==> config.mk <==
export PLATFORM = asap7
export DESIGN_NAME = haar_stage_evaluator
export DESIGN_NICKNAME = d
export VERILOG_FILES = /design/src/rtl/haar_stage_evaluator.sv
export SDC_FILE = /design/constraint.sdc
export NUM_CORES = 1
export LEC_CHECK = 0
export BUFFER_PORTS_ARGS = -buffer_cell BUFx4_ASAP7_75t_R
export CORE_ASPECT_RATIO = 0.6
export CORE_UTILIZATION = 60
export CORNER = TC
export DETAILED_ROUTE_END_ITERATION = 8
export GPL_ROUTABILITY_DRIVEN = 0
export GPL_TIMING_DRIVEN = 0
export PLACE_DENSITY = 0.9
export SLEW_MARGIN = 20
export SYNTH_ARGS = -nofsm -noshare
export SYNTH_HDL_FRONTEND = slang
export SYNTH_SLANG_ARGS = --single-unit
==> constraint.sdc <==
# times in ps, capacitances in fF
create_clock -name clk -period 677 [get_ports clk]
set_clock_uncertainty 10 [all_clocks]
set_input_delay 67.7 -clock clk [delete_from_list [all_inputs] [get_ports clk]]
set_output_delay 67.7 -clock clk [all_outputs]
set_load 5 [all_outputs]
==> src/rtl/haar_stage_evaluator.sv <==
// Haar cascade stage evaluator: walks one stage record, selects a leaf per classifier and thresholds the sum.
// Optional stream-alignment checking is compiled in with `define HAAR_STAGE_ERROR_CHECK_EN.
module haar_stage_evaluator #(
    parameter int DATA_WIDTH_12            = 12,
    parameter int NUM_CLASSIFIERS_STAGE    = 10,
    parameter int NUM_PARAM_PER_CLASSIFIER = 19,
    parameter int NUM_STAGE_THRESHOLD      = 3,
    parameter int ACC_WIDTH                = 16
) (
    input  logic                     clk,
    input  logic                     reset,
    input  logic                     i_valid,
    input  logic [DATA_WIDTH_12-1:0] i_data,
    input  logic                     i_end_database,
    input  logic [DATA_WIDTH_12-1:0] i_feature_value,
    output logic                     o_busy,
    output logic                     o_done,
    output logic                     o_pass,
    output logic [ACC_WIDTH-1:0]     o_sum,
    output logic [DATA_WIDTH_12-1:0] o_index_classifier,
    output logic                     o_error
);
    localparam int WORD_W = (NUM_PARAM_PER_CLASSIFIER > 1) ? $clog2(NUM_PARAM_PER_CLASSIFIER) : 1;
    localparam int THR_W  = (NUM_STAGE_THRESHOLD > 1) ? $clog2(NUM_STAGE_THRESHOLD) : 1;

    localparam logic [WORD_W-1:0]        W_NODE   = WORD_W'(NUM_PARAM_PER_CLASSIFIER - 3);
    localparam logic [WORD_W-1:0]        W_LEFT   = WORD_W'(NUM_PARAM_PER_CLASSIFIER - 2);
    localparam logic [WORD_W-1:0]        W_RIGHT  = WORD_W'(NUM_PARAM_PER_CLASSIFIER - 1);
    localparam logic [THR_W-1:0]         THR_LAST = THR_W'(NUM_STAGE_THRESHOLD - 1);
    localparam logic [DATA_WIDTH_12-1:0] CLS_LAST = DATA_WIDTH_12'(NUM_CLASSIFIERS_STAGE - 1);

    typedef enum logic [1:0] {
        S_IDLE,
        S_CLASSIFIER,
        S_STAGE_THR,
        S_RESULT
    } state_t;

    state_t                   state_reg;
    logic [WORD_W-1:0]        word_reg;
    logic [THR_W-1:0]         thr_cnt_reg;
    logic [DATA_WIDTH_12-1:0] node_thr_reg;
    logic [DATA_WIDTH_12-1:0] left_reg;
    logic [DATA_WIDTH_12-1:0] stage_thr_reg;
    logic [ACC_WIDTH-1:0]     acc_reg;

    // The right leaf is never stored: it is the word on the bus when the sum is updated.
    logic [DATA_WIDTH_12-1:0] leaf_sel;
    logic [ACC_WIDTH:0]       acc_wide;
    logic [ACC_WIDTH-1:0]     acc_sat;

    assign leaf_sel = (i_feature_value < node_thr_reg) ? left_reg : i_data;
    assign acc_wide = {1'b0, acc_reg} + (ACC_WIDTH + 1)'(leaf_sel);
    assign acc_sat  = acc_wide[ACC_WIDTH] ? {ACC_WIDTH{1'b1}} : acc_wide[ACC_WIDTH-1:0];
    assign o_busy   = (state_reg == S_CLASSIFIER) || (state_reg == S_STAGE_THR);

    always_ff @(posedge clk) begin
        if (!reset) begin
            state_reg          <= S_IDLE;
            word_reg           <= '0;
            thr_cnt_reg        <= '0;
            node_thr_reg       <= '0;
            left_reg           <= '0;
            stage_thr_reg      <= '0;
            acc_reg            <= '0;
            o_done             <= 1'b0;
            o_pass             <= 1'b0;
            o_sum              <= '0;
            o_index_classifier <= '0;
        end else begin
            o_done <= 1'b0;
            case (state_reg)
                S_IDLE: begin
                    if (i_valid) begin
                        state_reg          <= S_CLASSIFIER;
                        word_reg           <= WORD_W'(1);
                        acc_reg            <= '0;
                        o_index_classifier <= '0;
                    end
                end
                S_CLASSIFIER: begin
                    if (i_valid) begin
                        if (word_reg == W_NODE)
                            node_thr_reg <= i_data;
                        if (word_reg == W_LEFT)
                            left_reg <= i_data;
                        if (word_reg == W_RIGHT) begin
                            acc_reg            <= acc_sat;
                            word_reg           <= '0;
                            o_index_classifier <= o_index_classifier + DATA_WIDTH_12'(1);
                            if (o_index_classifier == CLS_LAST) begin
                                state_reg   <= S_STAGE_THR;
                                thr_cnt_reg <= '0;
                            end
                        end else begin
                            word_reg <= word_reg + WORD_W'(1);
                        end
                    end
                end
                S_STAGE_THR: begin
                    if (i_valid) begin
                        if (thr_cnt_reg == '0)
                            stage_thr_reg <= i_data;
                        if (thr_cnt_reg == THR_LAST)
                            state_reg <= S_RESULT;
                        else
                            thr_cnt_reg <= thr_cnt_reg + THR_W'(1);
                    end
                end
                S_RESULT: begin
                    o_done    <= 1'b1;
                    o_pass    <= (acc_reg >= ACC_WIDTH'(stage_thr_reg));
                    o_sum     <= acc_reg;
                    state_reg <= S_IDLE;
                end
                default: state_reg <= S_IDLE;
            endcase
        end
    end

`ifdef HAAR_STAGE_ERROR_CHECK_EN
    logic error_reg;
    logic final_word;

    // The end marker must coincide exactly with the last stage-threshold word.
    assign final_word = (state_reg == S_STAGE_THR) && (thr_cnt_reg == THR_LAST);

    always_ff @(posedge clk) begin
        if (!reset)
            error_reg <= 1'b0;
        else if (i_valid && (state_reg != S_RESULT) && (i_end_database != final_word))
            error_reg <= 1'b1;
    end

    assign o_error = error_reg;
`else
    logic unused_end_database;
    assign unused_end_database = i_end_database;
    assign o_error             = 1'b0;
`endif

endmodule
Word-level counts from Yosys, hierarchy flattened
Cells that the tools add are included.
{"block": "totals", "reg_bits": 91, "inputBits": 28, "output_inout_bits": 32}
{"block": "classes", "n_addsub": 4, "n_lt_le_gt_ge": 2, "n_eq_ne": 15, "muxes": 28, "reduce_logical": 12}
{"op": "2-to-1 mux 16 bit", "count": 4}
{"op": "2-to-1 mux 12 bit", "count": 4}
{"op": "one-hot mux 16 bit (2 select lines)", "count": 1}
{"op": "one-hot mux 12 bit (2 select lines)", "count": 1}
{"op": "2-to-1 mux 2 bit", "count": 11}
{"op": "adder 16 x 12 -> 17 bit", "count": 1}
{"op": "greater-or-equal comparator 16 x 12 -> 1 bit", "count": 1}
{"op": "== test 5 bit (second input constant)", "count": 3}
{"op": "2-to-1 mux 5 bit", "count": 3}
{"op": "adder 12 x 1 -> 12 bit (second input constant)", "count": 1}
{"op": "== test 12 x 4 -> 1 bit (second input constant)", "count": 1}
{"op": "less-than comparator 12 bit", "count": 1}
{"op": "AND reduction 3 bit", "count": 4}
{"op": "AND reduction 6 bit", "count": 2}
{"op": "one-hot mux 5 bit (2 select lines)", "count": 1}
{"op": "!= test 2 bit (second input constant)", "count": 4}
{"op": "one-hot mux 2 bit (4 select lines)", "count": 1}
{"op": "== test 2 bit (second input constant)", "count": 3}
{"op": "!= test 2 x 1 -> 1 bit (second input constant)", "count": 3}
{"op": "adder 5 x 1 -> 5 bit (second input constant)", "count": 1}
{"op": "zero test 2 bit", "count": 2}
{"op": "one-hot mux 2 bit (2 select lines)", "count": 1}
{"op": "AND reduction 4 bit", "count": 1}
{"op": "nonzero test 2 bit", "count": 2}
{"op": "4 further kinds", "count": 4}

Logic depth before layout (Yosys ltp)
Gate-level depths: netlist of run 1.
{"block": "depth", "depth_word": 7, "depth_mapped": 18, "ltp_nobuf": 15}

Worst setup path after synthesis of run 1
Ideal clock, no wire load.
{"block": "synth_timing", "path_type": "register -> register", "from": "register node_thr_reg[9]", "to": "register acc_reg[13]", "setup_ps": 21.1, "t_arrival_ps": 561.7, "required_time_ps": 645.9, "slack_ps": 84.3, "stages_incl_launch_ff": 19, "n_path_buf": 3, "synth_period_minus_slack_ps": 592.7, "path_cell_list": "DFFHQNx1 AND2x2 OR5x1 OR4x1 AND3x1 BUFx3 BUFx2 NAND2x1 OA21x2 FAx1 AND2x2 OR3x1 OA22x2 MAJx2 AO211x2 AO21x1 BUFx6f OA22x2 NAND3x2"}
{"block": "synth_between", "elab_chain_len": 7}
{"item": "start, declared", "line": "42", "rtl": "logic [DATA_WIDTH_12-1:0] node_thr_reg;"}
{"item": "start signal, assigned", "line": "84", "rtl": "node_thr_reg <= i_data;"}
{"item": "less-than comparator 12 bit", "line": "52", "rtl": "assign leaf_sel = (i_feature_value < node_thr_reg) ? left_reg : i_data;"}
{"item": "2-to-1 mux 12 bit", "line": "52"}
{"item": "adder 16 x 12 -> 17 bit", "line": "53", "rtl": "assign acc_wide = {1'b0, acc_reg} + (ACC_WIDTH + 1)'(leaf_sel);"}
{"item": "2-to-1 mux 16 bit", "line": "54", "rtl": "assign acc_sat = acc_wide[ACC_WIDTH] ? {ACC_WIDTH{1'b1}} : acc_wide[ACC_WIDTH-1:0];"}
{"item": "2-to-1 mux 16 bit", "line": "87", "rtl": "if (word_reg == W_RIGHT) begin"}
{"item": "2-to-1 mux 16 bit", "line": "82", "rtl": "if (i_valid) begin"}
{"item": "one-hot mux 16 bit (2 select lines)", "line": "72", "rtl": "case (state_reg)"}
{"item": "end signal, assigned", "line": "88", "rtl": "acc_reg <= acc_sat;"}
{"item": "end, declared", "line": "45", "rtl": "logic [ACC_WIDTH-1:0] acc_reg;"}
Every way passes these cells. The select of a mux whose other input is x is not followed.
A chain may end at the register's enable or synchronous reset.

Worst setup path in the final report of run 1
Ends and elaborated chain as after synthesis.

==> results of run 1 <==
[cells by family after synthesis]
family,share of synthesized area
AND/OR/NAND/NOR,0.262
flip-flops,0.307
adder cells (fa/ha/maj),0.0190
AO/OA/AOI/OAI,0.286
XOR/XNOR,0.0505
other,0.000505
buffers and inverters,0.0758
[report_power, final]
group	total (mW)	switching, mW	internal (mW)
registers	0.169	0.00243	0.166
clock network	0.0997	0.0574	0.0423
logic	0.0910	0.0483	0.0426
[stage by stage]
stage	total power, mW	hold slack (ps)	worst slack [ps]	util
after global placement	0.265	58.6	25.8	0.665
after floorplan	0.246	56.9	84.3	-
after detailed placement	0.266	60.9	19.3	0.665
final	0.360	30.3	23.5	0.679
after global routing	0.368	27.4	11.8	0.679
after CTS	0.359	30.6	34.8	0.679
[worst reg2reg max path: stages, from the launching register on]
cell and delay, ps:
DFFHQNx1 74, AND2x2 35, OR5x1 52, OR4x1 49
AND3x1 25, BUFx3 25, BUFx2 38, NAND2x1 20
OA21x2 27, FAx1 31, AND2x2 32, OR3x1 32
OA22x2 31, MAJx2 29, AO211x2 31, AO21x1 27
BUFx6f 23, OA22x2 31, NAND3x2 17
[area by class of cell]
cell class / count / share of cell area
Timing Repair Buffer: 56 / 0.0594
Tie cell: 1 / 0.000454
Tap cell: 68 / 0.0206
Inverter: 74 / 0.0336
Clock inverter: 3 / 0.00576
Multi-Input combinational cell: 471 / 0.555
Sequential cell: 91 / 0.276
Clock buffer: 12 / 0.0150
Buffer: 43 / 0.0345
[per-layer routing]
| layer | vias up | track usage | part of all wire |
|---|---|---|---|
| M6 | 0 | 0 | 0.00051 |
| M4 | 77 | 0.0511 | 0.17 |
| M3 | 621 | 0.225 | 0.44 |
| M2 | 3566 | 0.304 | 0.36 |
| M7 | - | 0 | 0 |
| M1 | 2543 | - | - |
| M5 | 2 | 0.0167 | 0.022 |
[worst max path at each step]
stage	end	slack [ps]	depth (start not counted)
after global placement	acc_reg[13]	26	19
final	acc_reg[13]	23	18
after global routing	acc_reg[13]	12	18
after CTS	acc_reg[13]	35	18
after floorplan	acc_reg[13]	84	18
after detailed placement	acc_reg[13]	19	19
[Yosys cell counts (all sizes together) (10+ instances only)]
cell type	instances	share of area
AND2	30	0.031
AND3	21	0.021
AND4	10	0.012
AO21	23	0.023
BUF	43	0.038
DFFHQN	91	0.31
INV	74	0.037
MAJ	11	0.017
NAND2	83	0.085
NOR2	14	0.014
OA21	29	0.034
OA211	66	0.089
OA31	10	0.025
OAI21	17	0.023
OR2	17	0.017
OR3	21	0.021
OR4	20	0.024
XNOR2	17	0.032
XOR2	10	0.019
==> summary.md, run 1 <==
| Metric | Value |
|---|---|
| Outcome | finished clean |
| Antenna fix cells | 0 |
| Worst setup EP type | register |
| Hold Path Depth | 2 |
| I/O pin count | 60 |
| WL/cell | approximately 2.4 microns |
| Worst skew pair latency | 67 ps |
| Clock root buffer | BUFx4 |
| Post-Syn Nets | 709 |
| Most common cell after layout, fill and taps aside | DFFHQNx1 |
| DIE WIDTH | between 15 and 20 microns |
| Final Instance Count excl. Fillers | 819 |
| WL M2 | 715 microns |
| Slowest Stage Delay on Critical Path | 74 ps |
| Startpoint types | register |
| Worst EP arrival | 696 ps |
| Multi-input combinational cell area | 53.4 sq um |
| CP max-delay cell | DFFHQNx1 |
| Final Max Tran Viols | 0 |
| Mapped Avg Cell Area | 0.127 sq um |
| Setup_tns | 0 ps |
| Layout area overhead | 11.2% |
| FF-to-FF End | acc_reg[13] |
| Async S/R FF share, synth | 0 |
| Yosys warnings | 1 |
| Initial detailed-routing violation count | 206 |
| Worst path top cell family by delay | simple AND/OR/NAND/NOR gates |
| Rel. slew slack | 0.679 |
| Final non-filler cell area | 96.3 sq um |
| Achievable clock frequency | roughly 1.5 GHz |
| Critical-path cell list | AND2x2 -> OR5x1 -> OR4x1 -> AND3x1 -> BUFx3 -> BUFx2 -> NAND2x1 -> OA21x2 -> FAx1 -> AND2x2 -> OR3x1 -> OA22x2 -> MAJx2 -> AO211x2 -> AO21x1 -> BUFx6f -> OA22x2 -> NAND3x2 |
| Total core area | 142 sq um |
| WP data required | approximately 720 ps |
| Routed vias | 6809 |
| Fin nets | 776 |
| DRC violations left | 0 |
| Post-synthesis cell count | 680 |
| DR WL M4 | approximately 340 microns |
| Clock Path Buffers | 2 |
| Clock sinks | 91 |
| Pin count of the biggest net entering global routing | 16 |
| Hpwl dp | 1550 microns |
| Hold-fix buffers, CTS | 0 |
| Max_cap viols | 0 |
| PD cells | between 3000 and 4000 nW/um^2 |
| Post-CTS Setup Bufs | 0 |
| WL final | about 2000 microns |
| Peak VDD IR | approximately 1400 uV |
| H-tree lvl count | 3 |
| First-pass GRT wire length | 3070 microns |
| Reg2Reg Setup Slack | 23 ps |
| Die area | between 150 and 200 sq um |
| RSZ-0062 raised after global routing | false |
| Flops & latches, synth | 91 |
| Grt ovf | 0 |
| GRT Total Usage | 0.122 |
| Synth Flop Type | DFFHQNx1 |
| Worst r2r src | node_thr_reg[9] |
| Port buffer count | 56 |
| Drt pass-1 iters | 4 |
| Placed inst area | 94.3 sq um |
| Hold path startpoint | i_data[8] |
| Final period utilization | 0.965 |
| CTS resizes | 0 |
| Post-synthesis sequential area ratio | 0.307 |
| Layout filler cell count | 703 |
| Setup CP Type | reg2reg |
| DR vias/cell | 8.31 |
| Count of cell types in the netlist | 45 |
| CP max FO | 10 |
| Placed Cells incl. Taps | 804 |
| Final hold vios | 0 |
| Worst-margin pin slew | 103 ps |
| Row count | 34 |
| Share of layout cells above drive strength 1 | 0.434 |
| Hold crit path type | in2reg |
| Initial Utilization | 0.611 |
| Origin of the worst setup path | node_thr_reg[9] |
| Final setup violation count | 0 |
| Leak pwr | 94.9 nW |
| Hold EP | stage_thr_reg[8] |
| DRT antenna net count | 0 |
| Most frequent cells in the layout | 91 x DFFHQNx1, 82 x NAND2x1, 74 x INVx1, 66 x OA211x2, 65 x BUFx4 |
| Minimum clock period | 654 ps |
| M3 wire len | 876 microns |
| TritonCTS Buffers | 9 |
| Mapped Area | 86.6 sq um |
| Total area of sequential cells | 26.5 sq um |
| CTS tree | done |
| Clock Pin Slew Worst Setup and Hold Paths | between 30 and 40 ps |
| Number of global-route vias before repair | between 6k and 7k |
| R2R depth | 18 |
| Die H | between 10 and 15 microns |
| Number of buffers and inverters on the critical path | 3 |
Power figures use the tool's default switching activity.
==> run 2: changes to the inputs <==
--- a/config.mk
+++ b/config.mk
@@ -6,13 +6,15 @@
 export NUM_CORES = 1
 export LEC_CHECK = 0
 export BUFFER_PORTS_ARGS = -buffer_cell BUFx4_ASAP7_75t_R
+export CELL_PAD_IN_SITES_DETAIL_PLACEMENT = 0
+export CELL_PAD_IN_SITES_GLOBAL_PLACEMENT = 1
 export CORE_ASPECT_RATIO = 0.6
-export CORE_UTILIZATION = 60
+export CORE_UTILIZATION = 40
 export CORNER = TC
 export DETAILED_ROUTE_END_ITERATION = 8
 export GPL_ROUTABILITY_DRIVEN = 0
 export GPL_TIMING_DRIVEN = 0
-export PLACE_DENSITY = 0.9
+export PLACE_DENSITY = 0.82
 export SLEW_MARGIN = 20
 export SYNTH_ARGS = -nofsm -noshare
 export SYNTH_HDL_FRONTEND = slang
==> constraint.sdc (replaced) <==
# times in ps, capacitances in fF
create_clock -name clk -period 530 [get_ports clk]
set_clock_uncertainty 10 [all_clocks]
set_input_delay 53 -clock clk [delete_from_list [all_inputs] [get_ports clk]]
set_output_delay 53 -clock clk [all_outputs]
set_load 5 [all_outputs]
==> summary.md, run 2 (same netlist as run 1, synthesis figures left out) <==
| Metric | Value |
|---|---|
| Outcome | complete, but fails checks (was finished clean) |
| Failing checks | negative setup slack |
| Layout area overhead | 14.9% (was 11.2%) |
| GRT Total Usage | 0.0930 (was 0.122) |
| Achievable clock frequency | 1.71 GHz (was 1.53 GHz) |
| DR vias/cell | 8.10 (was 8.31) |
| Power Total | 0.483 mW (was 0.360 mW) |
| Clock sinks | 91 (unchanged) |
| Initial Utilization | 0.413 (was 0.611) |
| WL final | 2150 microns (was 1980 microns) |
| Leak pwr | 102 nW (was 94.9 nW) |
| Final Core Density | 0.474 (was 0.679) |
| Final period utilization | 1.11 (was 0.965) |
| Max_cap viols | 0 (unchanged) |
| Worst setup EP type | register (unchanged) |
| Final setup violation count | 15 (was 0) |
| CP max FO | 10 (unchanged) |
| Placed Cells incl. Taps | 818 (was 804) |
| PD cells | 4860 nW/um^2 (was 3740 nW/um^2) |
| Hold Path Depth | 2 (unchanged) |
| Die H | 13.4 microns (was 11.3 microns) |
| TritonCTS Buffers | 9 (unchanged) |
| Pre-CTS WS | -94.2 ps (was 19.3 ps) |
| Row count | 41 (was 34) |
| Pin count of the biggest net entering global routing | 16 (unchanged) |
| Antenna fix cells | 0 (unchanged) |
| Clock Pin Slew Worst Setup and Hold Paths | 29 ps (was 30 ps) |
| Worst-margin pin slew | 104 ps (was 103 ps) |
| Worst hold slack | 13.6 ps (was 30.3 ps) |
| Hold crit path type | in2reg (unchanged) |
| H-tree lvl count | 3 (unchanged) |
| Worst r2r src | node_thr_reg[9] (unchanged) |
| Hold path startpoint | i_data[3] (was i_data[8]) |
| WP data required | 575 ps (was 720 ps) |
| Initial detailed-routing violation count | 121 (was 206) |
| Final Instance Count excl. Fillers | 856 (was 819) |
| RSZ-0062 raised after global routing | true (was false) |
| Die area | 281 sq um (was 198 sq um) |
| WL/cell | 2.51 microns (was 2.41 microns) |
| Origin of the worst setup path | node_thr_reg[9] (unchanged) |
| Port buffer count | 56 (unchanged) |
| Final Max Tran Viols | 0 (unchanged) |
| DIE WIDTH | 21.0 microns (was 17.5 microns) |
| R2R depth | 18 (unchanged) |
| Worst setup margin | -55.8 ps (was 23.5 ps) |
| Final hold vios | 0 (unchanged) |
| Minimum clock period | 586 ps (was 654 ps) |
| Grt ovf | 0 (unchanged) |
| Peak VDD IR | 1620 uV (was 1380 uV) |
| Final non-filler cell area | 99.4 sq um (was 96.3 sq um) |
| WL M2 | 927 microns (was 715 microns) |
| Worst skew pair latency | 70 ps (was 67 ps) |
| M3 wire len | 897 microns (was 876 microns) |
| Share of layout cells above drive strength 1 | 0.455 (was 0.434) |
| Setup CP Type | reg2reg (unchanged) |
| DRC violations left | 0 (unchanged) |
| First-pass GRT wire length | 3260 microns (was 3070 microns) |
| DR WL M4 | 282 microns (was 338 microns) |
| Drt pass-1 iters | 4 (unchanged) |
| Worst EP arrival | 630 ps (was 696 ps) |
| Most frequent cells in the layout | 91 x DFFHQNx1, 82 x NAND2x1, 74 x INVx1, 66 x OA211x2, 65 x BUFx4 (unchanged) |
| Placed inst area | 94.7 sq um (was 94.3 sq um) |
| Rel. slew slack | 0.676 (was 0.679) |
| Routed vias | 6932 (was 6809) |
| Startpoint types | register (unchanged) |
| CTS tree | done (unchanged) |
| Clock Path Buffers | 2 (unchanged) |
| Number of global-route vias before repair | 6138 (was 6091) |
| Most common cell after layout, fill and taps aside | DFFHQNx1 (unchanged) |
| Hold-fix buffers, CTS | 0 (unchanged) |
| DRT antenna net count | 0 (unchanged) |
| Fin nets | 799 (was 776) |
| I/O pin count | 60 (unchanged) |
| Total core area | 210 sq um (was 142 sq um) |
| Clock root buffer | BUFx4 (unchanged) |
| Hpwl dp | 1670 microns (was 1550 microns) |
| Setup_tns | -675 ps (was 0 ps) |
## run 2: area by class of cell
type	count	area, sq um
Clock inverter	3	0.306
Clock buffer	12	1.87
Sequential cell	91	26.5
Tie cell	1	0.0437
Buffer	40	3.43
Timing Repair Buffer	82	8.05
Multi-Input combinational cell	471	53.6
Tap cell	82	2.39
Fill cell	1043	110
Inverter	74	3.24
## run 2: worst paths after layout
check                                              to  slack [ps]
worst max-delay path                      acc_reg[13]         -56
worst min-delay path                      left_reg[3]          14
worst max register to register            acc_reg[13]         -56
worst min register to register  o_index_classifier[3]          59
## run 2: per-layer routing
layer | vias up | track usage | share of wire
M7 | - | 0 | 0
M6 | 0 | 0 | 0
M5 | 0 | 0.0171 | 0.021
M4 | 61 | 0.0361 | 0.13
M3 | 492 | 0.156 | 0.42
M2 | 3791 | 0.248 | 0.43
M1 | 2588 | - | -
## run 2: timing repair
item	in CTS	in global routing
pin swaps	11	19
endpoints found under the setup margin	15	16
gates resized for setup	5	8
setup buffers	18	9
## run 2: where the power goes
group          switching, mW  leakage, nW  internal [mW]  total [mW]
sequential           0.00310         19.9          0.213       0.216
clock                 0.0751         2.96         0.0734       0.148
combinational         0.0626         78.7         0.0560       0.119
total                  0.141          102          0.342       0.483
## run 2: critical path, cell delays in order, from the launching register on
cell	delay (ps)
DFFHQNx1	64
BUFx3	23
NOR2x1	10
OR5x1	44
OR4x1	47
BUFx3	25
BUFx6f	22
AO31x2	25
NAND2x1	16
FAx1	30
AND2x2	32
OR3x1	33
OA22x2	31
MAJx2	30
AO211x2	29
AO21x1	25
BUFx6f	23
OA22x2	30
NAND3x2	17
==> run 3: changes to the inputs <==
--- a/config.mk
+++ b/config.mk
@@ -15,7 +15,7 @@
 export GPL_ROUTABILITY_DRIVEN = 0
 export GPL_TIMING_DRIVEN = 0
 export PLACE_DENSITY = 0.82
-export SLEW_MARGIN = 20
+export REMOVE_ABC_BUFFERS = 1
 export SYNTH_ARGS = -nofsm -noshare
 export SYNTH_HDL_FRONTEND = slang
 export SYNTH_SLANG_ARGS = --single-unit
==> summary.md, run 3 (same netlist as run 1, synthesis figures left out) <==
| Metric | Value |
|---|---|
| CTS tree | done (unchanged) |
| Origin of the worst setup path | node_thr_reg[2] (was node_thr_reg[9]) |
| WP data required | 580 ps (was 575 ps) |
| Power Total | 0.461 mW (was 0.483 mW) |
| H-tree lvl count | 3 (unchanged) |
| Sequential power share | 0.476 (was 0.447) |
| Number of global-route vias before repair | 5778 (was 6138) |
| Most common cell after layout, fill and taps aside | DFFHQNx1 (unchanged) |
| Fin nets | 761 (was 799) |
| Clock root buffer | BUFx4 (unchanged) |
| Outcome | complete, but fails checks (unchanged) |
| Die H | 13.4 microns (unchanged) |
| Minimum clock period | 564 ps (was 586 ps) |
| Total core area | 210 sq um (unchanged) |
| Setup_tns | -431 ps (was -675 ps) |
| PD cells | 4740 nW/um^2 (was 4860 nW/um^2) |
| I/O pin count | 60 (unchanged) |
| Rel. slew slack | 0.119 (was 0.676) |
| Failing checks | negative setup slack (unchanged) |
| Final setup violation count | 15 (unchanged) |
| Pin count of the biggest net entering global routing | 74 (was 16) |
| CP max FO | 6 (was 10) |
| Hold crit path type | in2reg (unchanged) |
| Worst-margin pin slew | 282 ps (was 104 ps) |
| Peak VDD IR | 1440 uV (was 1620 uV) |
| Hold path startpoint | i_data[4] (was i_data[3]) |
| Routed vias | 6751 (was 6932) |
| GRT Total Usage | 0.0853 (was 0.0930) |
| Final Core Density | 0.463 (was 0.474) |
| Final Max Tran Viols | 0 (unchanged) |
| Port buffer count | 57 (was 56) |
| Int Pwr | 0.308 mW (was 0.342 mW) |
| Worst setup margin | -34.2 ps (was -55.8 ps) |
| First-pass GRT wire length | 3040 microns (was 3260 microns) |
| Setup CP Type | reg2reg (unchanged) |
| Die area | 281 sq um (unchanged) |
| DRC violations left | 0 (unchanged) |
| Initial detailed-routing violation count | 259 (was 121) |
| Drt pass-1 iters | 5 (was 4) |
| Sw Pwr | 0.153 mW (was 0.141 mW) |
| Worst skew pair latency | 73 ps (was 70 ps) |
| Most frequent cells in the layout | 91 x DFFHQNx1, 81 x NAND2x1, 74 x INVx1, 66 x OA211x2, 66 x BUFx4 (was 91 x DFFHQNx1, 82 x NAND2x1, 74 x INVx1, 66 x OA211x2, 65 x BUFx4) |
| RSZ-0062 raised after global routing | true (unchanged) |
| Worst setup EP type | register (unchanged) |
| Layout filler cell count | 992 (was 1043) |
| Final period utilization | 1.06 (was 1.11) |
| Leak pwr | 95.4 nW (was 102 nW) |
| Share of layout cells above drive strength 1 | 0.434 (was 0.455) |
| Layout area overhead | 12.3% (was 14.9%) |
| Antenna fix cells | 0 (unchanged) |
| Achievable clock frequency | 1.77 GHz (was 1.71 GHz) |
| Startpoint types | register (unchanged) |
| WL final | 1980 microns (was 2150 microns) |
| Clock sinks | 91 (unchanged) |
| WL/cell | 2.42 microns (was 2.51 microns) |
| Row count | 41 (unchanged) |
| DRT antenna net count | 0 (unchanged) |
| Logic gate share of total power | 0.241 (was 0.246) |
| Initial Utilization | 0.413 (unchanged) |
| Worst EP arrival | 614 ps (was 630 ps) |
| Clock Pin Slew Worst Setup and Hold Paths | 34 ps (was 29 ps) |
| Grt ovf | 0 (unchanged) |
| Clock share of power | 0.283 (was 0.308) |
| Clock Path Buffers | 2 (unchanged) |
| Final hold vios | 0 (unchanged) |
| Hpwl dp | 1360 microns (was 1670 microns) |
| Max_cap viols | 0 (unchanged) |
| TritonCTS Buffers | 9 (unchanged) |
| DR vias/cell | 8.24 (was 8.10) |
| Sw Share | 0.331 (was 0.291) |
| Worst r2r src | node_thr_reg[2] (was node_thr_reg[9]) |
| DIE WIDTH | 21.0 microns (unchanged) |
## run 3: changes by cell type in the layout (fill, tap and decap cells not counted), sizes merged
| cell | previous run | this run |
|---|---|---|
| AO21 | 23 | 24 |
| INV | 77 | 76 |
| AND4 | 10 | 11 |
| OA21 | 29 | 30 |
| CKINVDC | 0 | 5 |
| BUF | 134 | 90 |
## run 3: stage by stage
step | setup slack, ps | instances | instance area [sq um] | hold WS (ps)
floorplan | -102 | 637 | 83.2 | 44.9
global placement | -166 | 776 | 91.4 | 59.0
detailed placement | -168 | 776 | 91.4 | 59.9
CTS | -33.5 | 812 | 96.3 | 7.76
global route | -47.7 | 819 | 97.2 | 5.39
finish | -34.2 | 819 | 97.2 | 9.66
## run 3: repair_timing
action | CTS | global route
pin swaps | 18 | 14
hold buffers | 0 | 0
endpoints found under the setup margin | 16 | 16
resized for setup | 9 | 4
gates cloned | 3 | 0
setup buffers | 17 | 7
## run 3: layout make-up
class	count	area, sq um	share of cell area
Tap cell	82	2.39	0.0246
Clock buffer	9	0.919	0.00945
Timing Repair Buffer	81	8.06	0.0829
Clock inverter	7	1.87	0.0192
Inverter	74	3.24	0.0333
Multi-Input combinational cell	474	54.2	0.557
Tie cell	1	0.0437	0.000450
Sequential cell	91	26.5	0.273
## run 3: power by group through the flow
stage / clock, mW / combinational [mW] / sequential, mW
after floorplan: 0 / 0.0815 / 0.228
after global placement: 0 / 0.106 / 0.229
after detailed placement: 0 / 0.107 / 0.229
after CTS: 0.132 / 0.110 / 0.219
after global routing: 0.138 / 0.115 / 0.220
final: 0.130 / 0.111 / 0.220
## run 3: worst max-delay path, cell delays in order (launching register included)
cell and delay (ps):
DFFHQNx1 79, XNOR2x2 45, OA31x2 25, OR4x2 52, AND3x4 31, NAND2x1 12, OA21x2 27, FAx1 26
AND2x2 30, OR3x1 30, OA22x2 31, MAJx2 30, AO211x2 27, AO21x2 34, BUFx3 26, OAI21x1 8
AO32x1 26
## run 3: final timing paths
kind	cells past startpoint	slack [ps]	end
max	16	-34	acc_reg[5]
min	2	10	left_reg[4]
max reg2reg	16	-34	acc_reg[5]
min reg2reg	2	60	o_index_classifier[3]
## run 3: routing by layer
metal	vias to the layer above	GRT usage	wire, microns
M1	2519	-	-
M7	-	0	0
M3	566	0.137	790
M6	0	0	0
M2	3595	0.229	867
M4	71	0.0378	272
M5	0	0.0189	52
